Note: the PDK is modified. The flow below ran on ASAP7 with modified .lib files, in which the cells' delays, pin capacitances and power were randomly rescaled. The results are therefore not those of the original ASAP7. The other PDK files (.lef, .gds, wire RC) are unchanged.

[config.mk]
export PLATFORM = asap7
export DESIGN_NAME = uart_frame_counter
export DESIGN_NICKNAME = d
export VERILOG_FILES = /design/src/rtl/uart_pkg.sv /design/src/rtl/uart_frame_chan.sv /design/src/rtl/uart_frame_counter.sv
export SDC_FILE = /design/constraint.sdc
export NUM_CORES = 1
export LEC_CHECK = 0
export BC_NLDM_LIB_FILES = /design/modified/asap7sc7p5t_AO_RVT_FF_nldm_211120.lib /design/modified/asap7sc7p5t_INVBUF_RVT_FF_nldm_220122.lib /design/modified/asap7sc7p5t_OA_RVT_FF_nldm_211120.lib /design/modified/asap7sc7p5t_SIMPLE_RVT_FF_nldm_211120.lib /design/modified/asap7sc7p5t_SEQ_RVT_FF_nldm_220123.lib
export BUFFER_PORTS_ARGS = -buffer_cell BUFx2_ASAP7_75t_R
export CAP_MARGIN = 10
export CORE_ASPECT_RATIO = 1.5
export CORE_UTILIZATION = 50
export CORNER = BC
export DETAILED_ROUTE_END_ITERATION = 8
export PLACE_DENSITY = 0.8
export SLEW_MARGIN = 30
export SYNTH_ARGS = -nofsm -noshare
export SYNTH_HDL_FRONTEND = slang
export SYNTH_SLANG_ARGS = --single-unit
[constraint.sdc]
# times in ps, capacitances in fF
create_clock -name clock -period 140 [get_ports clock]
set_input_delay 14 -clock clock [delete_from_list [all_inputs] [get_ports clock]]
set_output_delay 14 -clock clock [all_outputs]
set_load 3 [all_outputs]
[src/rtl/uart_pkg.sv]
// Shared UART framing definitions: frame phase encoding, channel mode
// and the data-bit clamp used when a frame's configuration is latched.
package uart_pkg;

  typedef enum logic [1:0] {
    PH_START  = 2'd0,
    PH_DATA   = 2'd1,
    PH_PARITY = 2'd2,
    PH_STOP   = 2'd3
  } phase_t;

  typedef enum logic {
    MODE_TX = 1'b0,
    MODE_RX = 1'b1
  } chan_mode_t;

  typedef enum logic [1:0] {
    CH_IDLE   = 2'd0,
    CH_ACTIVE = 2'd1,
    CH_FINISH = 2'd2
  } chan_state_t;

  localparam logic [3:0] DATA_BITS_MIN   = 4'd5;
  localparam logic [3:0] DATA_BITS_LIMIT = 4'd9;

  // Out-of-range requests saturate rather than wrap.
  function automatic logic [3:0] clamp_data_bits(input logic [3:0] req,
                                                 input logic [3:0] max_bits);
    if (req < DATA_BITS_MIN) begin
      return DATA_BITS_MIN;
    end
    if (req > max_bits) begin
      return max_bits;
    end
    return req;
  endfunction

endpackage

[src/rtl/uart_frame_chan.sv]
// One UART framing channel: sequences START/DATA/PARITY/STOP bit periods
// from the shared oversample strobe. MODE selects transmit or receive timing.
module uart_frame_chan
  import uart_pkg::*;
#(
  parameter chan_mode_t MODE          = MODE_TX,
  parameter int         OVERSAMPLE    = 16,
  parameter int         DATA_BITS_MAX = 9
) (
  input  logic       clock,
  input  logic       reset,
  input  logic       baud_tick,
  input  logic       start,
  input  logic [3:0] cfg_data_bits,
  input  logic       cfg_parity_en,
  input  logic       cfg_stop2,
  input  logic       line_in,
  output logic       busy,
  output logic [1:0] phase,
  output logic [3:0] bit_idx,
  output logic       strobe,
  output logic       done,
  output logic       abort
);

  localparam int              TW        = $clog2(OVERSAMPLE);
  localparam logic [TW-1:0]   TICK_LAST = TW'(OVERSAMPLE - 1);
  localparam logic [TW-1:0]   TICK_MID  = TW'(OVERSAMPLE / 2 - 1);
  localparam logic [3:0]      BITS_MAX  = 4'(DATA_BITS_MAX);

  chan_state_t   state_reg;
  phase_t        phase_reg;
  logic [TW-1:0] tick_reg;
  logic [3:0]    bit_idx_reg;
  logic [3:0]    bits_reg;
  logic          parity_reg;
  logic          stop2_reg;
  logic          second_stop_reg;
  logic          busy_reg;
  logic          strobe_reg;
  logic          done_reg;
  logic          abort_reg;

  logic bit_end;
  logic mid_tick;

  assign bit_end  = baud_tick && (tick_reg == TICK_LAST);
  assign mid_tick = baud_tick && (tick_reg == TICK_MID);

  always_ff @(posedge clock) begin
    if (reset) begin
      state_reg       <= CH_IDLE;
      phase_reg       <= PH_START;
      tick_reg        <= '0;
      bit_idx_reg     <= '0;
      bits_reg        <= '0;
      parity_reg      <= 1'b0;
      stop2_reg       <= 1'b0;
      second_stop_reg <= 1'b0;
      busy_reg        <= 1'b0;
      strobe_reg      <= 1'b0;
      done_reg        <= 1'b0;
      abort_reg       <= 1'b0;
    end else begin
      strobe_reg <= 1'b0;
      done_reg   <= 1'b0;
      abort_reg  <= 1'b0;
      case (state_reg)
        CH_IDLE: begin
          if (start) begin
            state_reg       <= CH_ACTIVE;
            busy_reg        <= 1'b1;
            phase_reg       <= PH_START;
            tick_reg        <= '0;
            bit_idx_reg     <= '0;
            bits_reg        <= clamp_data_bits(cfg_data_bits, BITS_MAX);
            parity_reg      <= cfg_parity_en;
            stop2_reg       <= cfg_stop2;
            second_stop_reg <= 1'b0;
          end
        end

        CH_ACTIVE: begin
          if (baud_tick) begin
            tick_reg <= bit_end ? '0 : tick_reg + TW'(1);
          end

          // Receive decisions are taken at mid-bit; the stop bit is not waited out.
          if (MODE == MODE_RX && mid_tick) begin
            strobe_reg <= 1'b1;
            if (phase_reg == PH_START && line_in) begin
              abort_reg <= 1'b1;
              state_reg <= CH_FINISH;
            end else if (phase_reg == PH_STOP) begin
              done_reg  <= 1'b1;
              state_reg <= CH_FINISH;
            end
          end

          if (MODE == MODE_TX && bit_end) begin
            strobe_reg <= 1'b1;
          end

          if (bit_end) begin
            case (phase_reg)
              PH_START: phase_reg <= PH_DATA;
              PH_DATA: begin
                if (bit_idx_reg == bits_reg - 4'd1) begin
                  bit_idx_reg <= '0;
                  phase_reg   <= parity_reg ? PH_PARITY : PH_STOP;
                end else begin
                  bit_idx_reg <= bit_idx_reg + 4'd1;
                end
              end
              PH_PARITY: phase_reg <= PH_STOP;
              PH_STOP: begin
                if (MODE == MODE_TX) begin
                  if (stop2_reg && !second_stop_reg) begin
                    second_stop_reg <= 1'b1;
                  end else begin
                    done_reg  <= 1'b1;
                    state_reg <= CH_FINISH;
                  end
                end
              end
              default: phase_reg <= PH_START;
            endcase
          end
        end

        // Completion cycle: still busy so a start coincident with done is dropped.
        CH_FINISH: begin
          state_reg   <= CH_IDLE;
          busy_reg    <= 1'b0;
          phase_reg   <= PH_START;
          tick_reg    <= '0;
          bit_idx_reg <= '0;
        end

        default: begin
          state_reg <= CH_IDLE;
          busy_reg  <= 1'b0;
          phase_reg <= PH_START;
        end
      endcase
    end
  end

  assign busy    = busy_reg;
  assign phase   = phase_reg;
  assign bit_idx = bit_idx_reg;
  assign strobe  = strobe_reg;
  assign done    = done_reg;
  assign abort   = abort_reg;

endmodule

[src/rtl/uart_frame_counter.sv]
// UART frame sequencer: independent, concurrent transmit and receive
// framing channels sharing one oversample strobe and one frame configuration.
module uart_frame_counter
  import uart_pkg::*;
#(
  parameter int OVERSAMPLE    = 16,
  parameter int DATA_BITS_MAX = 9
) (
  input  logic       clock,
  input  logic       reset,
  input  logic       baud_tick,
  input  logic [3:0] cfg_data_bits,
  input  logic       cfg_parity_en,
  input  logic       cfg_stop2,
  input  logic       tx_start,
  output logic       tx_busy,
  output logic [1:0] tx_phase,
  output logic [3:0] tx_bit_idx,
  output logic       tx_shift,
  output logic       tx_done,
  input  logic       rx_start,
  input  logic       rx_in,
  output logic       rx_busy,
  output logic [1:0] rx_phase,
  output logic [3:0] rx_bit_idx,
  output logic       rx_sample,
  output logic       rx_done,
  output logic       rx_false_start
);

  logic tx_abort_unused;

  uart_frame_chan #(
    .MODE          (MODE_TX),
    .OVERSAMPLE    (OVERSAMPLE),
    .DATA_BITS_MAX (DATA_BITS_MAX)
  ) u_tx (
    .clock         (clock),
    .reset         (reset),
    .baud_tick     (baud_tick),
    .start         (tx_start),
    .cfg_data_bits (cfg_data_bits),
    .cfg_parity_en (cfg_parity_en),
    .cfg_stop2     (cfg_stop2),
    .line_in       (1'b1),
    .busy          (tx_busy),
    .phase         (tx_phase),
    .bit_idx       (tx_bit_idx),
    .strobe        (tx_shift),
    .done          (tx_done),
    .abort         (tx_abort_unused)
  );

  uart_frame_chan #(
    .MODE          (MODE_RX),
    .OVERSAMPLE    (OVERSAMPLE),
    .DATA_BITS_MAX (DATA_BITS_MAX)
  ) u_rx (
    .clock         (clock),
    .reset         (reset),
    .baud_tick     (baud_tick),
    .start         (rx_start),
    .cfg_data_bits (cfg_data_bits),
    .cfg_parity_en (cfg_parity_en),
    .cfg_stop2     (cfg_stop2),
    .line_in       (rx_in),
    .busy          (rx_busy),
    .phase         (rx_phase),
    .bit_idx       (rx_bit_idx),
    .strobe        (rx_sample),
    .done          (rx_done),
    .abort         (rx_false_start)
  );

endmodule

[asap7_excerpts/config.mk]
# Excerpt of asap7/config.mk
# The design's config.mk overrides what is set with ?=.
export DONT_USE_CELLS          = *x1p*_ASAP7* *xp*_ASAP7*
export DONT_USE_CELLS          += SDF* ICG*
export MIN_ROUTING_LAYER       ?= M2
export MIN_CLK_ROUTING_LAYER   ?= M4
export MAX_ROUTING_LAYER       ?= M7
[asap7_excerpts/tech.lef]
# Excerpt of asap7/lef/asap7_tech_1x_201209.lef
LAYER M1
  TYPE ROUTING ;
  DIRECTION VERTICAL ;
  PITCH 0.036 ;
  WIDTH 0.018 ;
END M1
LAYER M2
  TYPE ROUTING ;
  DIRECTION HORIZONTAL ;
  WIDTH 0.018 ;
  PITCH 0.045 0.036 ;
END M2
LAYER M3
  TYPE ROUTING ;
  DIRECTION VERTICAL ;
  PITCH 0.036 ;
  WIDTH 0.018 ;
END M3
LAYER M4
  TYPE ROUTING ;
  DIRECTION HORIZONTAL ;
  PITCH 0.048 ;
  WIDTH 0.024 ;
END M4
LAYER M5
  TYPE ROUTING ;
  DIRECTION VERTICAL ;
  PITCH 0.048 ;
  WIDTH 0.024 ;
END M5
LAYER M6
  TYPE ROUTING ;
  DIRECTION HORIZONTAL ;
  PITCH 0.064 ;
  WIDTH 0.032 ;
END M6
LAYER M7
  TYPE ROUTING ;
  DIRECTION VERTICAL ;
  PITCH 0.064 ;
  WIDTH 0.032 ;
  TYPE ROUTING ;
  DIRECTION VERTICAL ;
END M7
# Excerpt of asap7/lef/asap7sc7p5t_28_R_1x_220121a.lef
SITE asap7sc7p5t
  CLASS CORE ;
  SIZE 0.054 BY 0.270 ;
END asap7sc7p5t
[asap7_excerpts/setRC.tcl]
# Excerpt of asap7/setRC.tcl
# kohm/um and fF/um, for estimates until the routed wires are extracted.
set_layer_rc -layer M2 -resistance 4.62311E-02 -capacitance 1.84542E-01
set_layer_rc -layer M3 -resistance 3.63251E-02 -capacitance 1.53955E-01
set_layer_rc -layer M4 -resistance 2.03083E-02 -capacitance 1.89434E-01
set_layer_rc -layer M5 -resistance 1.93005E-02 -capacitance 1.71593E-01
set_layer_rc -layer M6 -resistance 1.18619E-02 -capacitance 1.76146E-01
set_layer_rc -layer M7 -resistance 1.25311E-02 -capacitance 1.47030E-01
set_wire_rc -signal -resistance 3.23151E-02 -capacitance 1.73323E-01
set_wire_rc -clock -resistance 5.13971E-02 -capacitance 1.44549E-01
[asap7_excerpts/modified/cells.lib]
/* modified .lib (not the original values) */
/* Excerpt of the modified library that the flow read. Cells: for some kinds of gate, the type with
   the most total area after synthesis (run 1). Some cells of the worst setup path after synthesis
   (run 1) are included. Some of that path's arcs have their delay table, with only the index points
   near the path's slews and loads. Where several tables fit an arc's edges, the slowest sets its
   delay; tables that set no delay on this path are left out. Further tables are examples, with
   their first few index points only. All files have the units and conditions of the first.
   Everything else is left out. */
/* /design/modified/asap7sc7p5t_AO_RVT_FF_nldm_211120.lib (modified) */
library (asap7sc7p5t_AO_RVT_FF_nldm_211120) {
  delay_model : table_lookup;
  capacitive_load_unit (1,ff);
  leakage_power_unit : "1pW";
  time_unit : "1ps";
  voltage_unit : "1V";
  nom_voltage : 0.77;
  lu_table_template (delay_template_7x7_x1) {
    variable_1 : input_net_transition;
    variable_2 : total_output_net_capacitance;
  }
  cell (AO211x2_ASAP7_75t_R) {
    area : 0.23328;
    pin (Y) {
      direction : output;
      function : "(A1 * A2) + (B) + (C)";
      timing () {
        related_pin : "B";
        timing_sense : positive_unate;
        timing_type : combinational;
        when : "(A1 * !A2 * !C)";
        cell_rise (delay_template_7x7_x1) {
          index_1 ("10, 20");
          index_2 ("1.44, 2.88, 5.76");
          values ( \
            "14.2633, 16.1996, 19.5039", \
            "16.6193, 18.546, 21.8498" \
          );
        }
      }
    }
    pin (A1) {
      direction : input;
      capacitance : 1.039;
    }
    pin (A2) {
      direction : input;
      capacitance : 0.984551;
    }
    pin (B) {
      direction : input;
      capacitance : 0.939935;
    }
    pin (C) {
      direction : input;
      capacitance : 0.981828;
    }
  }
  cell (AO21x1_ASAP7_75t_R) {
    area : 0.08748;
    leakage_power () {
      value : 120.562;
    }
    pin (Y) {
      direction : output;
      function : "(A1 * A2) + (B)";
    }
    pin (A1) {
      direction : input;
      capacitance : 0.644808;
    }
    pin (A2) {
      direction : input;
      capacitance : 0.65954;
    }
    pin (B) {
      direction : input;
      capacitance : 0.659842;
    }
  }
  cell (AO221x2_ASAP7_75t_R) {
    area : 0.16038;
    pin (Y) {
      direction : output;
      function : "(A1 * A2) + (B1 * B2) + (C)";
      timing () {
        related_pin : "C";
        timing_sense : positive_unate;
        timing_type : combinational;
        when : "(A1 * !A2 * !B1 * !B2)";
        cell_rise (delay_template_7x7_x1) {
          index_1 ("10, 20, 40");
          index_2 ("1.44, 2.88, 5.76");
          values ( \
            "13.204, 15.0695, 18.3423", \
            "15.4979, 17.3516, 20.574", \
            "19.1526, 21.0469, 24.3194" \
          );
        }
      }
    }
    pin (A1) {
      direction : input;
      capacitance : 0.544902;
    }
    pin (A2) {
      direction : input;
      capacitance : 0.509006;
    }
    pin (B1) {
      direction : input;
      capacitance : 0.593454;
    }
    pin (B2) {
      direction : input;
      capacitance : 0.558616;
    }
    pin (C) {
      direction : input;
      capacitance : 0.555358;
    }
  }
}
/* /design/modified/asap7sc7p5t_INVBUF_RVT_FF_nldm_220122.lib (modified) */
library (asap7sc7p5t_INVBUF_RVT_FF_nldm_211120) {
  lu_table_template (delay_template_7x7_x1) {
    variable_1 : input_net_transition;
    variable_2 : total_output_net_capacitance;
  }
  cell (BUFx2_ASAP7_75t_R) {
    area : 0.0729;
    leakage_power () {
      value : 90.4577;
    }
    pin (Y) {
      direction : output;
      function : "A";
      timing () {
        related_pin : "A";
        timing_sense : positive_unate;
        timing_type : combinational;
        cell_rise (delay_template_7x7_x1) {
          index_1 ("5, 10");
          index_2 ("1.44, 2.88, 5.76");
          values ( \
            "11.678, 13.7827, 17.5147", \
            "13.0813, 15.1805, 18.9148" \
          );
        }
      }
    }
    pin (A) {
      direction : input;
      capacitance : 0.519338;
    }
  }
  cell (INVx1_ASAP7_75t_R) {
    area : 0.04374;
    leakage_power () {
      value : 48.5981;
    }
    pin (Y) {
      direction : output;
      function : "!A";
      timing () {
        related_pin : "A";
        timing_sense : negative_unate;
        timing_type : combinational;
        cell_rise (delay_template_7x7_x1) {
          index_1 ("5, 10, 20");
          index_2 ("0.72, 1.44, 2.88");
          values ( \
            "4.7877, 6.60815, 10.1729", \
            "6.15016, 8.15834, 11.707", \
            "8.0783, 10.7458, 14.9491" \
          );
        }
      }
    }
    pin (A) {
      direction : input;
      capacitance : 0.485438;
    }
  }
}
/* /design/modified/asap7sc7p5t_OA_RVT_FF_nldm_211120.lib (modified) */
library (asap7sc7p5t_OA_RVT_FF_nldm_211120) {
  lu_table_template (delay_template_7x7_x1) {
    variable_1 : input_net_transition;
    variable_2 : total_output_net_capacitance;
  }
  power_lut_template (power_template_7x7_x1) {
    variable_1 : input_transition_time;
    variable_2 : total_output_net_capacitance;
  }
  cell (OA211x2_ASAP7_75t_R) {
    area : 0.11664;
    leakage_power () {
      value : 105.475;
    }
    pin (Y) {
      direction : output;
      function : "(A1 * B * C) + (A2 * B * C)";
      timing () {
        related_pin : "A1";
        timing_sense : positive_unate;
        timing_type : combinational;
        cell_rise (delay_template_7x7_x1) {
          index_1 ("5, 10");
          index_2 ("1.44, 2.88, 5.76");
          values ( \
            "19.7462, 22.6884, 27.5478", \
            "21.1943, 24.0389, 28.9216" \
          );
        }
      }
      internal_power () {
        related_pin : "C";
        when : "(!A1 * A2 * B)";
        rise_power (power_template_7x7_x1) {
          index_1 ("5, 10, 20");
          index_2 ("1.44, 2.88, 5.76");
          values ( \
            "0.251546, 0.258122, 0.268243", \
            "0.249213, 0.255566, 0.265775", \
            "0.246318, 0.251685, 0.254816" \
          );
        }
      }
    }
    pin (A1) {
      direction : input;
      capacitance : 0.459991;
    }
    pin (A2) {
      direction : input;
      capacitance : 0.484856;
    }
    pin (B) {
      direction : input;
      capacitance : 0.371464;
    }
    pin (C) {
      direction : input;
      capacitance : 0.380172;
    }
  }
}
/* /design/modified/asap7sc7p5t_SIMPLE_RVT_FF_nldm_211120.lib (modified) */
library (asap7sc7p5t_SIMPLE_RVT_FF_nldm_250407) {
  lu_table_template (delay_template_7x7) {
    variable_1 : input_net_transition;
    variable_2 : total_output_net_capacitance;
  }
  power_lut_template (power_template_7x7) {
    variable_1 : input_transition_time;
    variable_2 : total_output_net_capacitance;
  }
  cell (AND3x1_ASAP7_75t_R) {
    area : 0.08748;
    cell_leakage_power : 63.1927;
    leakage_power () {
      value : 63.1927;
    }
    pin (Y) {
      direction : output;
      function : "(A * B * C)";
      timing () {
        related_pin : "A";
        timing_sense : positive_unate;
        timing_type : combinational;
        cell_rise (delay_template_7x7) {
          index_1 ("20, 40");
          index_2 ("0.72, 1.44, 2.88");
          values ( \
            "23.419, 26.493, 31.7523", \
            "27.4466, 30.5514, 35.9462" \
          );
        }
      }
    }
    pin (A) {
      direction : input;
      capacitance : 0.470392;
    }
    pin (B) {
      direction : input;
      capacitance : 0.440962;
    }
    pin (C) {
      direction : input;
      capacitance : 0.4647;
    }
  }
  cell (AND5x1_ASAP7_75t_R) {
    area : 0.11664;
    pin (Y) {
      direction : output;
      function : "(A * B * C * D * E)";
      timing () {
        related_pin : "C";
        timing_sense : positive_unate;
        timing_type : combinational;
        cell_rise (delay_template_7x7) {
          index_1 ("10, 20, 40");
          index_2 ("5.76, 11.52, 23.04");
          values ( \
            "50.5973, 69.3836, 105.339", \
            "52.4396, 71.2171, 107.194", \
            "55.8063, 74.6474, 110.637" \
          );
        }
      }
    }
    pin (A) {
      direction : input;
      capacitance : 0.407362;
    }
    pin (B) {
      direction : input;
      capacitance : 0.375148;
    }
    pin (C) {
      direction : input;
      capacitance : 0.374131;
    }
    pin (D) {
      direction : input;
      capacitance : 0.373899;
    }
    pin (E) {
      direction : input;
      capacitance : 0.403492;
    }
  }
  cell (NAND2x1_ASAP7_75t_R) {
    area : 0.08748;
    cell_leakage_power : 76.6739;
    leakage_power () {
      value : 76.6739;
    }
    pin (Y) {
      direction : output;
      function : "(!A) + (!B)";
      timing () {
        related_pin : "A";
        timing_sense : negative_unate;
        timing_type : combinational;
        cell_rise (delay_template_7x7) {
          index_1 ("5, 10, 20");
          index_2 ("0.72, 1.44, 2.88");
          values ( \
            "6.82435, 8.58634, 12.0114", \
            "8.2667, 10.0392, 13.4876", \
            "10.819, 12.928, 16.5123" \
          );
        }
      }
      internal_power () {
        related_pin : "B";
        rise_power (power_template_7x7) {
          index_1 ("5, 10");
          index_2 ("0.72, 1.44, 2.88");
          values ( \
            "0.225323, 0.246351, 0.265591", \
            "0.205508, 0.223752, 0.244972" \
          );
        }
      }
    }
    pin (A) {
      direction : input;
      capacitance : 1.04661;
    }
    pin (B) {
      direction : input;
      capacitance : 1.04813;
    }
  }
  cell (NOR2x1_ASAP7_75t_R) {
    area : 0.08748;
    cell_leakage_power : 85.3236;
    leakage_power () {
      value : 85.3236;
    }
    pin (Y) {
      direction : output;
      function : "(!A * !B)";
      timing () {
        related_pin : "A";
        timing_sense : negative_unate;
        timing_type : combinational;
        cell_rise (delay_template_7x7) {
          index_1 ("5, 10, 20");
          index_2 ("0.72, 1.44");
          values ( \
            "5.76612, 7.3715", \
            "6.80184, 8.45846", \
            "8.13618, 10.1113" \
          );
        }
      }
    }
    pin (A) {
      direction : input;
      capacitance : 1.00228;
    }
    pin (B) {
      direction : input;
      capacitance : 1.01585;
    }
  }
  cell (OR3x1_ASAP7_75t_R) {
    area : 0.08748;
    cell_leakage_power : 97.561;
    leakage_power () {
      value : 97.561;
    }
    pin (Y) {
      direction : output;
      function : "(A) + (B) + (C)";
      timing () {
        related_pin : "A";
        timing_sense : positive_unate;
        timing_type : combinational;
        cell_rise (delay_template_7x7) {
          index_1 ("5, 10");
          index_2 ("0.72, 1.44");
          values ( \
            "6.39074, 7.7223", \
            "7.29101, 8.62426" \
          );
        }
      }
    }
    pin (A) {
      direction : input;
      capacitance : 0.464123;
    }
    pin (B) {
      direction : input;
      capacitance : 0.435363;
    }
    pin (C) {
      direction : input;
      capacitance : 0.45885;
    }
  }
  cell (XNOR2x1_ASAP7_75t_R) {
    area : 0.17496;
    pin (Y) {
      direction : output;
      function : "(A * B) + (!A * !B)";
      timing () {
        related_pin : "A";
        timing_sense : positive_unate;
        timing_type : combinational;
        when : "B";
        cell_rise (delay_template_7x7) {
          index_1 ("5, 10, 20");
          index_2 ("0.72, 1.44, 2.88");
          values ( \
            "12.6911, 13.9756, 16.1399", \
            "13.9332, 15.2093, 17.3792", \
            "16.2966, 17.5756, 19.7646" \
          );
        }
      }
    }
    pin (A) {
      direction : input;
      capacitance : 1.22729;
    }
    pin (B) {
      direction : input;
      capacitance : 1.24045;
    }
  }
  cell (XNOR2x2_ASAP7_75t_R) {
    area : 0.16038;
    cell_leakage_power : 217.655;
    leakage_power () {
      value : 217.655;
    }
    pin (Y) {
      direction : output;
      function : "(A * B) + (!A * !B)";
    }
    pin (A) {
      direction : input;
      capacitance : 0.790035;
    }
    pin (B) {
      direction : input;
      capacitance : 0.740468;
    }
  }
}
/* /design/modified/asap7sc7p5t_SEQ_RVT_FF_nldm_220123.lib (modified) */
library (asap7sc7p5t_SEQ_RVT_FF_nldm_220123) {
  lu_table_template (delay_template_7x7) {
    variable_1 : input_net_transition;
    variable_2 : total_output_net_capacitance;
  }
  power_lut_template (passive_power_template_7x1) {
    variable_1 : input_transition_time;
  }
  cell (DFFHQNx1_ASAP7_75t_R) {
    area : 0.2916;
    leakage_power () {
      value : 230.568;
    }
    pin (QN) {
      direction : output;
      function : "IQN";
      timing () {
        related_pin : "CLK";
        timing_sense : non_unate;
        timing_type : rising_edge;
        cell_rise (delay_template_7x7) {
          index_1 ("5, 10, 20");
          index_2 ("2.88, 5.76");
          values ( \
            "36.153, 43.9021", \
            "37.4614, 45.2279", \
            "39.6701, 47.4205" \
          );
        }
      }
    }
    pin (CLK) {
      direction : input;
      capacitance : 0.52201;
      internal_power () {
        when : "(!D * !QN)";
        fall_power (passive_power_template_7x1) {
          index_1 ("5, 10");
          values ( \
            "0.781034, 0.774729" \
          );
        }
      }
    }
    pin (D) {
      direction : input;
      capacitance : 0.62135;
    }
    ff (IQN,IQNN) {
      clocked_on : "CLK";
      next_state : "!D";
    }
  }
}
Results with the modified .lib:
### Use of the excerpt's cells after synthesis (run 1)

Cells by type:

| library cell | number | area of all instances (um^2) |
|---|---|---|
| DFFHQNx1 | 43 | 12.539 |
| OA211x2 | 18 | 2.100 |
| NAND2x1 | 20 | 1.750 |
| AND3x1 | 18 | 1.575 |
| INVx1 | 35 | 1.531 |
| BUFx2 | 19 | 1.385 |
| NOR2x1 | 15 | 1.312 |
| OR3x1 | 12 | 1.050 |
| AO21x1 | 11 | 0.962 |
| XNOR2x2 | 5 | 0.802 |
| XNOR2x1 | 2 | 0.350 |
| AO221x2 | 2 | 0.321 |
| AO211x2 | 1 | 0.233 |
| AND5x1 | 1 | 0.117 |
| types not in the excerpt (24) | 86 | 9.696 |
| all cells | 288 | 35.721 |

### Cell delays on the worst setup path before layout (run 1)

Ideal clock, no wire load.

| launch | value |
|---|---|
| path type | register to register |
| clock arrival at the launching flip-flop | 0.0 ps |

Arcs:

| library cell | pins | edges | input transition (ps) | fanout | output load (fF) | cell delay (ps) | arrival at the output (ps) |
|---|---|---|---|---|---|---|---|
| DFFHQNx1 | CLK -> QN | rise -> rise | 0.0 | 5 | 3.69 | 37.0 | 37.0 |
| AND3x1 | A -> Y | rise -> rise | 25.9 | 1 | 1.19 | 26.6 | 63.7 |
| XNOR2x1 | A -> Y | rise -> rise | 14.4 | 1 | 0.92 | 15.3 | 79.0 |
| AO211x2 | B -> Y | rise -> rise | 11.8 | 8 | 4.50 | 18.5 | 97.5 |
| AND5x1 | C -> Y | rise -> rise | 14.0 | 1 | 0.55 | 34.3 | 131.8 |
| AO221x2 | C -> Y | rise -> rise | 14.0 | 1 | 0.62 | 13.1 | 144.9 |

| at the end point | value |
|---|---|
| data arrival time | 144.9 ps |
| data required time | 127.2 ps |
| setup slack | -17.7 ps |

Results with the modified .lib:
==> flow_metrics.tcl, run 1 <==
set metrics [dict create \
    min_path_cells 4 \
    dp_hpwl_um 543 \
    diodes 0 \
    regToRegStartpoint "u_rx.bits_reg[1]$_SDFFE_PP0P_" \
    routed_wl_um 700 \
    leakagePower_nw 38.1 \
    finalMaxSlewViolations 0 \
    finalInstanceArea_um2 45.4 \
    synth.largest_area_cell "DFFHQNx1" \
    clk_pin_slew_ps 28 \
    clockRootBuffer "BUFx2" \
    htree_levels 2 \
    worst_setup_path_end_kind "register" \
    fin_crit_ps 147 \
    critPathLaunch "u_rx.bits_reg[1]$_SDFFE_PP0P_" \
    grt_pass1_wl_um 1150 \
    fin_cells 446 \
    powerDensity_nw_per_um2 21900 \
    dpl_cell_area_um2 43.2 \
    worst-path-max-fanout 6 \
    synth.area.top_cells "DFFHQNx1 35%, OA211x2 5.9%, OA21x2 5.7%" \
    syn_nets 300 \
    combPwrFrac 0.234 \
    cp.required_ps 171 \
    placedCellCount 423 \
    dp_slack_ps -11.0 \
    start_kind "register" \
    p_int_mw 0.715 \
    clock_sinks 43 \
    drc_errors 0 \
    gr-total-overflow 0 \
    rows 38 \
    path_class "reg2reg" \
    period_share 1.05 \
    ff2ff_setup_slack_ps -7 \
    num-nets-final 381 \
    crit_end "u_rx.bit_idx[0]$_SDFFE_PP0P_" \
    wire_per_inst_um 1.57 \
    rsz0062_at_grt "true" \
    synth_top_area_frac 0.351 \
    finalHoldViolCount 0 \
    grt_max_degree 17 \
    hold_path.class "in2reg" \
    start_util 0.508 \
    tightest_slew_ps 39.2 \
    die-area_um2 110 \
    syn_to_final_growth_pct 27.0 \
    max-cap-violations 0 \
    cts_tree "built" \
    core_um2 70.4 \
    violations "setup timing" \
    die_x_um 8.90 \
    gp_congestion 0.518 \
    r2r_cells 5 \
    synth_area_per_cell_um2 0.124 \
    finalSetupViolCount 6 \
    cp.arrival_ps 178 \
    io_pins 31 \
    p_seq_frac 0.536 \
    skew_ps 3.87 \
    p_sw_frac 0.280 \
    ys_ff_latch 43 \
    clock_latency_ps 37 \
    whs_ps 3.88 \
    io_buffers 30 \
    status "finished with violations" \
    max_freq_ghz 6.79 \
    ir_drop_mv 5.47 \
    ys_types 38 \
    r2r_end "u_rx.bit_idx[0]$_SDFFE_PP0P_" \
    track_usage 0.0808 \
    routed_via_density 6.09 \
    p_switching_mw 0.278 \
    ant_nets 0 \
    drive_above_1_share 0.500 \
    cts.path.max_buffers 2 \
    syn_inst 288 \
    synth-seq-area-share 0.351 \
    relSlewSlack 0.878 \
    num_vias 2714 \
    setup_slack_ps -7.29 \
    grt_pass1_vias 2818 \
    first_pass_iters 3 \
    cts_buffers 5 \
    power.total_mw 0.993 \
    fp.dieH_um 12.4 \
    drt-initial-drc-count 46 \
    ys_warn_count 1 \
    synth_area_um2 35.7 \
    p_clk_frac 0.229 \
]
[cells in the mapped netlist]
cell type,number
AND2x2,11
AND2x4,1
AND3x1,18
AND4x1,5
AND5x1,1
AND5x2,1
AO211x2,1
AO21x1,11
AO221x1,1
AO221x2,2
AO31x2,1
AO32x1,1
AOI211x1,2
AOI21x1,7
AOI221x1,1
BUFx2,19
BUFx3,3
BUFx6f,3
DFFHQNx1,43
INVx1,35
INVx2,4
INVx4,1
NAND2x1,20
NAND3x1,1
NOR2x1,15
OA211x2,18
OA21x2,20
OA31x2,1
OAI21x1,5
OR2x2,3
OR3x1,12
OR3x2,1
OR4x1,5
OR4x2,3
OR5x1,3
XNOR2x1,2
XNOR2x2,5
XOR2x2,2
[cell usage in the layout (no fill, tap or decap), types with 4 or more instances in the layout]
cell type | synthesis | layout
BUFx2 | 19 | 40
NAND2x1 | 20 | 20
BUFx3 | 3 | 60
OR4x1 | 5 | 5
AND2x4 | 1 | 5
NOR2x1 | 15 | 15
AND4x1 | 5 | 5
INVx2 | 4 | 4
BUFx6f | 3 | 4
OAI21x1 | 5 | 5
OA21x2 | 20 | 20
DFFHQNx1 | 43 | 43
OR3x1 | 12 | 12
XNOR2x2 | 5 | 5
OA211x2 | 18 | 18
AO21x1 | 11 | 10
AND3x1 | 18 | 17
AOI21x1 | 7 | 7
AND2x2 | 11 | 7
INVx1 | 35 | 35
[stage by stage]
| step | TNS, ps | utilization |
|---|---|---|
| CTS | -16.0 | 0.637 |
| global route | -52.6 | 0.645 |
| global placement | -29.4 | 0.615 |
| detailed placement | -49.7 | 0.615 |
| floorplan | -61.3 | - |
| finish | -19.0 | 0.645 |
[logic make-up after synthesis]
| group | share of synthesized area |
|---|---|
| AO/OA/AOI/OAI | 0.233 |
| buffers and inverters | 0.110 |
| XOR/XNOR | 0.0412 |
| flip-flops | 0.351 |
| AND/OR/NAND/NOR | 0.264 |
[metal layers]
layer / share of wire / GRT usage / wire [µm]
M5: 0.027 / 0.0241 / 19
M2: 0.33 / 0.152 / 234
M7: 0 / 0 / 0
M4: 0.069 / 0.0217 / 48
M3: 0.57 / 0.190 / 399
M6: 0 / 0 / 0
[cell type report]
class	count	area [µm²]
timing repair buffer	99	8.38
clock inverter	2	0.204
multi-input combinational	180	19.7
inverter	40	1.87
tap	76	2.22
sequential	43	12.5
fill	381	25.0
clock buffer	6	0.467
[how the worst min path moves through the flow]
stage | start | to | slack, ps
detailed placement | rx_start | u_rx.phase[1]$_SDFFE_PP0P_ | 34
CTS | rx_start | u_rx.phase[1]$_SDFFE_PP0P_ | 3
finish | rx_start | u_rx.phase[1]$_SDFFE_PP0P_ | 4
floorplan | rx_start | u_rx.phase[1]$_SDFFE_PP0P_ | 20
global route | rx_in | u_rx.abort$_SDFF_PP0_ | 3
global placement | rx_start | u_rx.phase[1]$_SDFFE_PP0P_ | 34
[power groups by stage]
stage	combinational [mW]	clock, mW	sequential, mW
floorplan	0.171	0	0.554
global placement	0.222	0	0.551
detailed placement	0.226	0	0.552
CTS	0.230	0.229	0.532
global route	0.243	0.240	0.534
finish	0.233	0.228	0.533
[critical path: stages, from the launching register on]
cell and delay (ps):
DFFHQNx1 40, AND3x1 26, XNOR2x1 15, AO211x2 17, AND4x1 25, OA21x2 16
[what timing repair did]
action | in CTS | in global routing
endpoints found under the hold margin | 9 | 0
setup buffers | 6 | 3
gates cloned | 0 | 1
setup endpoints to repair | 9 | 12
pin swaps | 9 | 14
hold buffers | 5 | 0
resized for setup | 0 | 7
Power figures use the tool's default switching activity.
==> inputs of run 2 (changes only) <==
--- a/config.mk
+++ b/config.mk
@@ -12,6 +12,7 @@
 export CORE_UTILIZATION = 50
 export CORNER = BC
 export DETAILED_ROUTE_END_ITERATION = 8
+export HOLD_SLACK_MARGIN = 3.0
 export PLACE_DENSITY = 0.8
 export SLEW_MARGIN = 30
 export SYNTH_ARGS = -nofsm -noshare
==> constraint.sdc (replaced) <==
# times in ps, capacitances in fF
create_clock -name clock -period 140 [get_ports clock]
set_input_delay 14 -clock clock [delete_from_list [all_inputs] [get_ports clock]]
set_output_delay 14 -clock clock [all_outputs]
set_load 0.5 [all_outputs]
Results with the modified .lib:
==> run 2 against run 1 <==
Effect of this change: the flow still finishes with violations (setup timing); design area increased by 0.16%; worst setup slack improved by 0.82 ps; non-clock buffer count increased by 1; clock skew about the same; combinational power decreased by 2%; critical path depth unchanged; critical endpoint unchanged; highest routed layer unchanged.
==> flow_metrics.tcl, run 2 (same netlist as run 1, synthesis figures left out) <==
set metrics [dict create \
    cp_slowest_cell "DFFHQNx1" \
    min_path_cells 4 \
    violations "setup timing" \
    syn_to_final_growth_pct 27.2 \
    start_util 0.508 \
    fillers 380 \
    fin_crit_ps 146 \
    tightest_slew_ps 39.3 \
    clockRootBuffer "BUFx2" \
    drt-initial-drc-count 53 \
    ant_nets 0 \
    num_vias 2733 \
    cp.arrival_ps 177 \
    gp_congestion 0.518 \
    status "finished with violations" \
    grt_max_degree 17 \
    r2r_cells 5 \
    die_x_um 8.90 \
    finalSetupViolCount 6 \
    cp.buffers_inverters 0 \
    worst-path-stages 5 \
    cts_buffers 5 \
    layout_commonest_cell "BUFx3" \
    diodes 0 \
    rsz0062_at_grt "true" \
    clk_pin_slew_ps 28 \
    wire_per_inst_um 1.57 \
    worst_setup_path_end_kind "register" \
    htree_levels 2 \
    io_buffers 30 \
    path_class "reg2reg" \
    slowest_delay_ps 40 \
    gr-total-overflow 0 \
    drc_errors 0 \
    routed_via_density 6.11 \
    skew_ps 3.89 \
    hold_path.class "in2reg" \
    fin_util 0.646 \
    fp.dieH_um 12.4 \
    finalMaxSlewViolations 0 \
    cts_tree "built" \
    worstPathCellList "AND3x1, XNOR2x1, AO211x2, AND4x1, OA21x2" \
    period_share 1.05 \
    max_freq_ghz 6.83 \
    leakagePower_nw 38.1 \
    die-area_um2 110 \
    core_um2 70.4 \
    powerDensity_nw_per_um2 21700 \
    rows 38 \
    io_pins 31 \
    relSlewSlack 0.877 \
    cp.required_ps 171 \
    start_kind "register" \
    max-cap-violations 0 \
    track_usage 0.0808 \
    num-nets-final 382 \
    routed_wl_um 704 \
    cts.path.max_buffers 2 \
    finalHoldViolCount 0 \
    dp_hpwl_um 543 \
    ir_drop_mv 5.44 \
    worst-path-max-fanout 6 \
    clock_sinks 43 \
    placedCellCount 423 \
    mostFrequentLayoutCells "60 x BUFx3, 43 x DFFHQNx1, 41 x BUFx2, 35 x INVx1" \
    setup_slack_ps -6.47 \
    grt_pass1_wl_um 1150 \
    grt_pass1_vias 2818 \
    path_delay_family "simple AND/OR/NAND/NOR gates" \
    fin_cells 447 \
    first_pass_iters 3 \
    drive_above_1_share 0.501 \
    clock_latency_ps 37 \
]
## run 2: cell types whose count changed in the layout (fill, tap and decap cells not counted), sizes merged
cell,change
BUF,+1
## run 2: path summary, 6_finish.rpt
check                                      from                             to  slack [ps]
setup / recovery  u_rx.bits_reg[2]$_SDFFE_PP0P_   u_rx.bit_idx[0]$_SDFFE_PP0P_          -6
hold / removal                         rx_start     u_rx.phase[1]$_SDFFE_PP0P_           4
setup reg to reg  u_rx.bits_reg[2]$_SDFFE_PP0P_   u_rx.bit_idx[0]$_SDFFE_PP0P_          -6
hold reg to reg   u_rx.tick_reg[3]$_SDFFE_PP0P_  u_rx.tick_reg[3]$_SDFFE_PP0P_          40
## run 2: worst min-delay path, stage by stage
cell	delay, ps
BUFx2	9
BUFx2	13
AO21x1	11
AOI211x1	5
## run 2: final cells by class
type / count / area [µm²] / area share
tap: 76 / 2.22 / 0.0488
inverter: 40 / 1.87 / 0.0411
timing repair buffer: 100 / 8.46 / 0.186
multi-input combinational: 180 / 19.7 / 0.433
clock buffer: 6 / 0.467 / 0.0103
sequential: 43 / 12.5 / 0.276
clock inverter: 2 / 0.204 / 0.00449
## run 2: power breakdown
| group | internal (mW) | switching [mW] | total, mW | leakage (nW) |
|---|---|---|---|---|
| logic | 0.129 | 0.0994 | 0.228 | 26.8 |
| clock network | 0.0690 | 0.158 | 0.227 | 0.548 |
| registers | 0.517 | 0.0155 | 0.532 | 10.7 |
## run 2: metal layers
metal  vias to the layer above  part of all wire  GRT usage  wire (µm)
M7                           -                 0          0          0
M6                           0                 0          0          0
M5                           0             0.028     0.0241         20
M4                          25             0.064     0.0217         45
M3                         101              0.57      0.190        401
M2                        1472              0.34      0.152        237
M1                        1135                 -          -          -
## run 2: through the flow
stage	total power [mW]	cell area (µm²)	setup TNS [ps]	hold slack, ps	setup WS [ps]
global route	1.01	45.4	-52.6	3.28	-13.6
floorplan	0.720	36.2	-61.2	20.0	-12.6
CTS	0.987	44.8	-16.0	3.48	-6.72
finish	0.988	45.4	-18.2	3.83	-6.47
global placement	0.768	43.2	-29.4	34.3	-7.41
detailed placement	0.772	43.2	-49.7	34.4	-11.0
## run 2: timing repair
action                     4_1_cts  5_1_grt
gates cloned                     0        1
hold endpoints to repair        11        1
setup buffers                    6        3
pin swaps                        9       14
resized for setup                0        7
setup endpoints to repair        9       12
hold buffers                     5        1
